## src/rtl/bcd_display_mux.sv

```systemverilog
// Time-multiplexed driver for a three-digit common-anode 7-segment display.
// Digits come from load-captured snapshots and can have leading zeros blanked; dp lights on the hundreds digit while overflow is latched.
module bcd_display_mux #(
    parameter int REFRESH_DIV = 100000
) (
    input  logic       clk,
    input  logic       rst,
    input  logic [3:0] ones,
    input  logic [3:0] tens,
    input  logic [3:0] hundreds,
    input  logic       load,
    input  logic       done_in,
    input  logic       clear_ovf,
    input  logic       blank_lz,
    output logic [2:0] an,
    output logic [6:0] seg,
    output logic       dp,
    output logic       ovf
);

    localparam int CNT_W = $clog2(REFRESH_DIV);

    typedef enum logic [1:0] {
        DIG0 = 2'd0,
        DIG1 = 2'd1,
        DIG2 = 2'd2
    } dig_t;

    logic [CNT_W-1:0] r_presc;
    dig_t             r_idx;
    dig_t             w_idx_nxt;
    logic             w_tc;
    logic [3:0]       r_ones;
    logic [3:0]       r_tens;
    logic [3:0]       r_hund;
    logic             r_ovf;
    logic [2:0]       r_an;
    logic [6:0]       r_seg;
    logic             r_dp;
    logic [2:0]       w_an;
    logic [3:0]       w_digit;
    logic             w_blank;

    function automatic logic [6:0] bcd_to_seg(input logic [3:0] d);
        logic [6:0] s;
        case (d)
            4'd0:    s = 7'h40;
            4'd1:    s = 7'h79;
            4'd2:    s = 7'h24;
            4'd3:    s = 7'h30;
            4'd4:    s = 7'h19;
            4'd5:    s = 7'h12;
            4'd6:    s = 7'h02;
            4'd7:    s = 7'h78;
            4'd8:    s = 7'h00;
            4'd9:    s = 7'h10;
            default: s = 7'h3F;
        endcase
        return s;
    endfunction

    assign w_tc = (r_presc == CNT_W'(REFRESH_DIV - 1));

    always_ff @(posedge clk) begin
        if (rst) begin
            r_presc <= '0;
        end else if (w_tc) begin
            r_presc <= '0;
        end else begin
            r_presc <= r_presc + 1'b1;
        end
    end

    always_ff @(posedge clk) begin
        if (rst) begin
            r_idx <= DIG0;
        end else begin
            r_idx <= w_idx_nxt;
        end
    end

    always_comb begin
        w_idx_nxt = r_idx;
        if (w_tc) begin
            case (r_idx)
                DIG0:    w_idx_nxt = DIG1;
                DIG1:    w_idx_nxt = DIG2;
                default: w_idx_nxt = DIG0;
            endcase
        end
    end

    // Snapshot and overflow paths are independent so load and done_in can coincide.
    always_ff @(posedge clk) begin
        if (rst) begin
            r_ones <= '0;
            r_tens <= '0;
            r_hund <= '0;
        end else if (load) begin
            r_ones <= ones;
            r_tens <= tens;
            r_hund <= hundreds;
        end
    end

    always_ff @(posedge clk) begin
        if (rst) begin
            r_ovf <= 1'b0;
        end else if (done_in) begin
            r_ovf <= 1'b1;
        end else if (clear_ovf) begin
            r_ovf <= 1'b0;
        end
    end

    always_comb begin
        w_an    = 3'b110;
        w_digit = r_ones;
        w_blank = 1'b0;
        case (r_idx)
            DIG1: begin
                w_an    = 3'b101;
                w_digit = r_tens;
                w_blank = blank_lz && (r_hund == 4'd0) && (r_tens == 4'd0);
            end
            DIG2: begin
                w_an    = 3'b011;
                w_digit = r_hund;
                w_blank = blank_lz && (r_hund == 4'd0);
            end
            default: begin
                w_an    = 3'b110;
                w_digit = r_ones;
                w_blank = 1'b0;
            end
        endcase
    end

    // Output register stage: display lags index/snapshot by one clock.
    always_ff @(posedge clk) begin
        if (rst) begin
            r_an  <= 3'b111;
            r_seg <= 7'h7F;
            r_dp  <= 1'b1;
        end else begin
            r_an  <= w_an;
            r_seg <= w_blank ? 7'h7F : bcd_to_seg(w_digit);
            r_dp  <= !((r_idx == DIG2) && r_ovf);
        end
    end

    assign an  = r_an;
    assign seg = r_seg;
    assign dp  = r_dp;
    assign ovf = r_ovf;

endmodule

```

## config.mk

```make
export PLATFORM = ihp-sg13g2
export DESIGN_NAME = bcd_display_mux
export DESIGN_NICKNAME = d
export VERILOG_FILES = /design/src/rtl/bcd_display_mux.sv
export SDC_FILE = /design/constraint.sdc
export NUM_CORES = 1
export LEC_CHECK = 0
export CAP_MARGIN = 20
export CORE_MARGIN = 25
export CORE_UTILIZATION = 50
export CTS_CLUSTER_SIZE = 6
export DETAILED_ROUTE_END_ITERATION = 6
export DONT_BUFFER_PORTS = 1
export GPL_TIMING_DRIVEN = 0
export PLACE_DENSITY = 0.68
export SYNTH_ARGS = -nofsm -noshare
export SYNTH_HDL_FRONTEND = slang
export SYNTH_SLANG_ARGS = --single-unit
```

## constraint.sdc

```tcl
create_clock -name clk -period 1.4 [get_ports clk]
set_clock_uncertainty 0.05 [all_clocks]
set_input_delay 0.28 -clock clk [delete_from_list [all_inputs] [get_ports clk]]
set_output_delay 0.28 -clock clk [all_outputs]
set_load 0.1 [all_outputs]
```

==> qor.csv <==
metric;value;unit
fin_total_pwr;2.414;mW
syn_inst;225;
nets;314;
cts_max_path_buffers;2;
cts_tree;done;
holdBufCountCts;0;
clk-insertion-delay-late;230;ps
worst_setup_path_end_kind;flop;
yosys_warnings;1;
yosys_register_bits;43;
initial_utilization;51.39;%
numClockSinks;43;
setup_viol;0;
io_pins;30;
pwr_density_cell;527.7;nW/um^2
dp.cells;275;
overflow;0;
numCtsBuffers;9;
post_drt_via_cell_ratio;5.391;
arrival;1380;ps
rows;23;
routabilityCongestion;0.5058;
seq_area_frac_synth;53.38;%
worstSetupPathType;flop to flop;
diodes;0;
r2r-start;r_presc[0];
avgSynthCellArea;17.54;sq um
hpwl;4.718;mm
port_buffers;0;
worstSetupStartpoint;r_presc[0];
htree_levels;3;
layout_common_cells;tiehi (43), dfrbpq_1 (39), nand2_1 (25);
taps;0;
grt_usage;4.486;%
grt_pass1_vias;1677;
num_vias;1612;
cts-root-buf;buf_4;
hold_viol;0;
power.leakage;211.1;nW
holdCritStartpoint;hundreds[1];
drcViolationCount;0;
die_w;138.8;um
ir_drop;0.003398;V
drtIter0Drc;71;
grt_antenna_before_repair;0;
maxSlewHeadroom;81.84;%
final_cells;299;
pre_cts_slack;-237.2;ps
routed_wl;6.177;mm
first_pass_iters;4;
final_common_cell;tiehi;
final_util;59.57;%
wl_per_cell;20.66;um
grt_pass1_wl;9.756;mm
setup_ws;71.73;ps
drv_fanout;0;
max_clock_freq;0.7529;GHz
slew_viol_final;0;
synth-main-ff-cell;dfrbpq_1;
dieArea;19280;sq um
synth_cell_types;31;
fin_crit;1328;ps
grt_max_degree;9;
clk_pin_slew;40;ps
areaGrowthSynthToFinish;15.91;%
ant_nets;0;
core_area;7679;sq um
layout-drive-gt1-share;12.71;%
die_y;138.8;um
hold_class;primary input to flop;
status;finished clean;
critical_path_required;1460;ps
syn_area;3946;sq um
startpoint_type;flop;
tightestPinTransition;455.3;ps
cp_max_fo;8;
maxCapViolations;0;
min_period_over_period;94.88;%
-- registers in the layout, summed over array words and instances (netlist names) --
signal / cells
r_hund: 4
seg: 7
r_tens: 4
r_ones: 4
r_presc: 17
an: 3
r_idx: 2
ovf: 1
dp: 1
-- path summary, 6_finish.rpt --
kind,end,slack (ps),depth (start not counted)
hold / removal,r_hund[1],100,2
setup reg to reg,r_presc[16],70,8
setup / recovery,r_presc[16],70,8
hold reg to reg,r_presc[0],240,1
-- stage by stage --
| step | TNS [ps] | cell area [sq um] | hold slack, ps |
|---|---|---|---|
| final | 0 | 4574 | 104.5 |
| after global routing | -24.42 | 4574 | 87.80 |
| after CTS | 0 | 4491 | 92.50 |
| after detailed placement | -1855 | 4309 | 255.2 |
| after global placement | 0 | 4251 | 247.1 |
| after floorplan | 0 | 4251 | 233.5 |
-- cells in the mapped netlist (3+ instances only) --
library cell,instances,area (sq um)
a21oi_1,23,208.7
nand3_1,7,63.50
xnor2_1,9,130.6
o21ai_1,7,63.50
inv_1,11,59.88
and2_1,7,63.50
nand2_1,25,181.4
nor4_1,3,32.66
nor2_2,12,130.6
nand4_1,5,54.43
xor2_1,8,116.1
a22oi_1,4,43.39
nand2b_1,18,163.3
dfrbpq_1,43,2107
buf_1,5,36.29
mux2_1,4,72.58
nor2_1,12,87.09
and3_1,3,38.10
-- worst max-delay path: stages (launching register included) --
cell and delay, ps:
dfrbpq_2 220, nand4_1 110, buf_2 110, buf_1 90, nor3_2 130, buf_2 150, nand4_1 140, xor2_1 140
nor2_2 70
-- cell type report --
class	count	area, sq um
clock buffers	9	130.6
clock inverters	5	27.22
repair buffers	18	152.4
flip-flops and latches	43	2114
multi-input cells	161	1640
tie cells	43	312.1
plain buffers	9	137.9
inverters	11	59.88
fillers	422	3104
-- routing by layer --
layer	global-route usage, %	part of all wire, %	up-vias	routed length, um
Metal3	7.462	46	14	2850
Metal1	-	-	892	-
Metal2	10.85	53	706	3283
Metal4	0	0.70	0	43
Metal5	0	0	-	0
-- what timing repair did --
item	4_1_cts	5_1_grt
pin swaps	2	4
gates cloned	0	0
setup buffers	2	8
gates resized for setup	2	8
setup endpoints to repair	10	15
-- kinds of logic (layout without fill, tap and decap cells) --
logic type	Yosys count	in the layout	share of synthesized area [%]
flip-flops	43	43	53.38
AO/OA/AOI/OAI	38	38	9.376
buffers and inverters	20	52	5.012
other	1	43	0.1839
XOR/XNOR	17	17	6.253
AND/OR/NAND/NOR	102	102	23.95
multiplexers	4	4	1.839
-- power breakdown --
part	total (mW)	internal (mW)	switching, mW
sequential	1.78	1.69	0.0884
combinational	0.124	0.0553	0.0686
clock	0.515	0.247	0.268
Note: power is estimated with default switching activity, not from simulation.
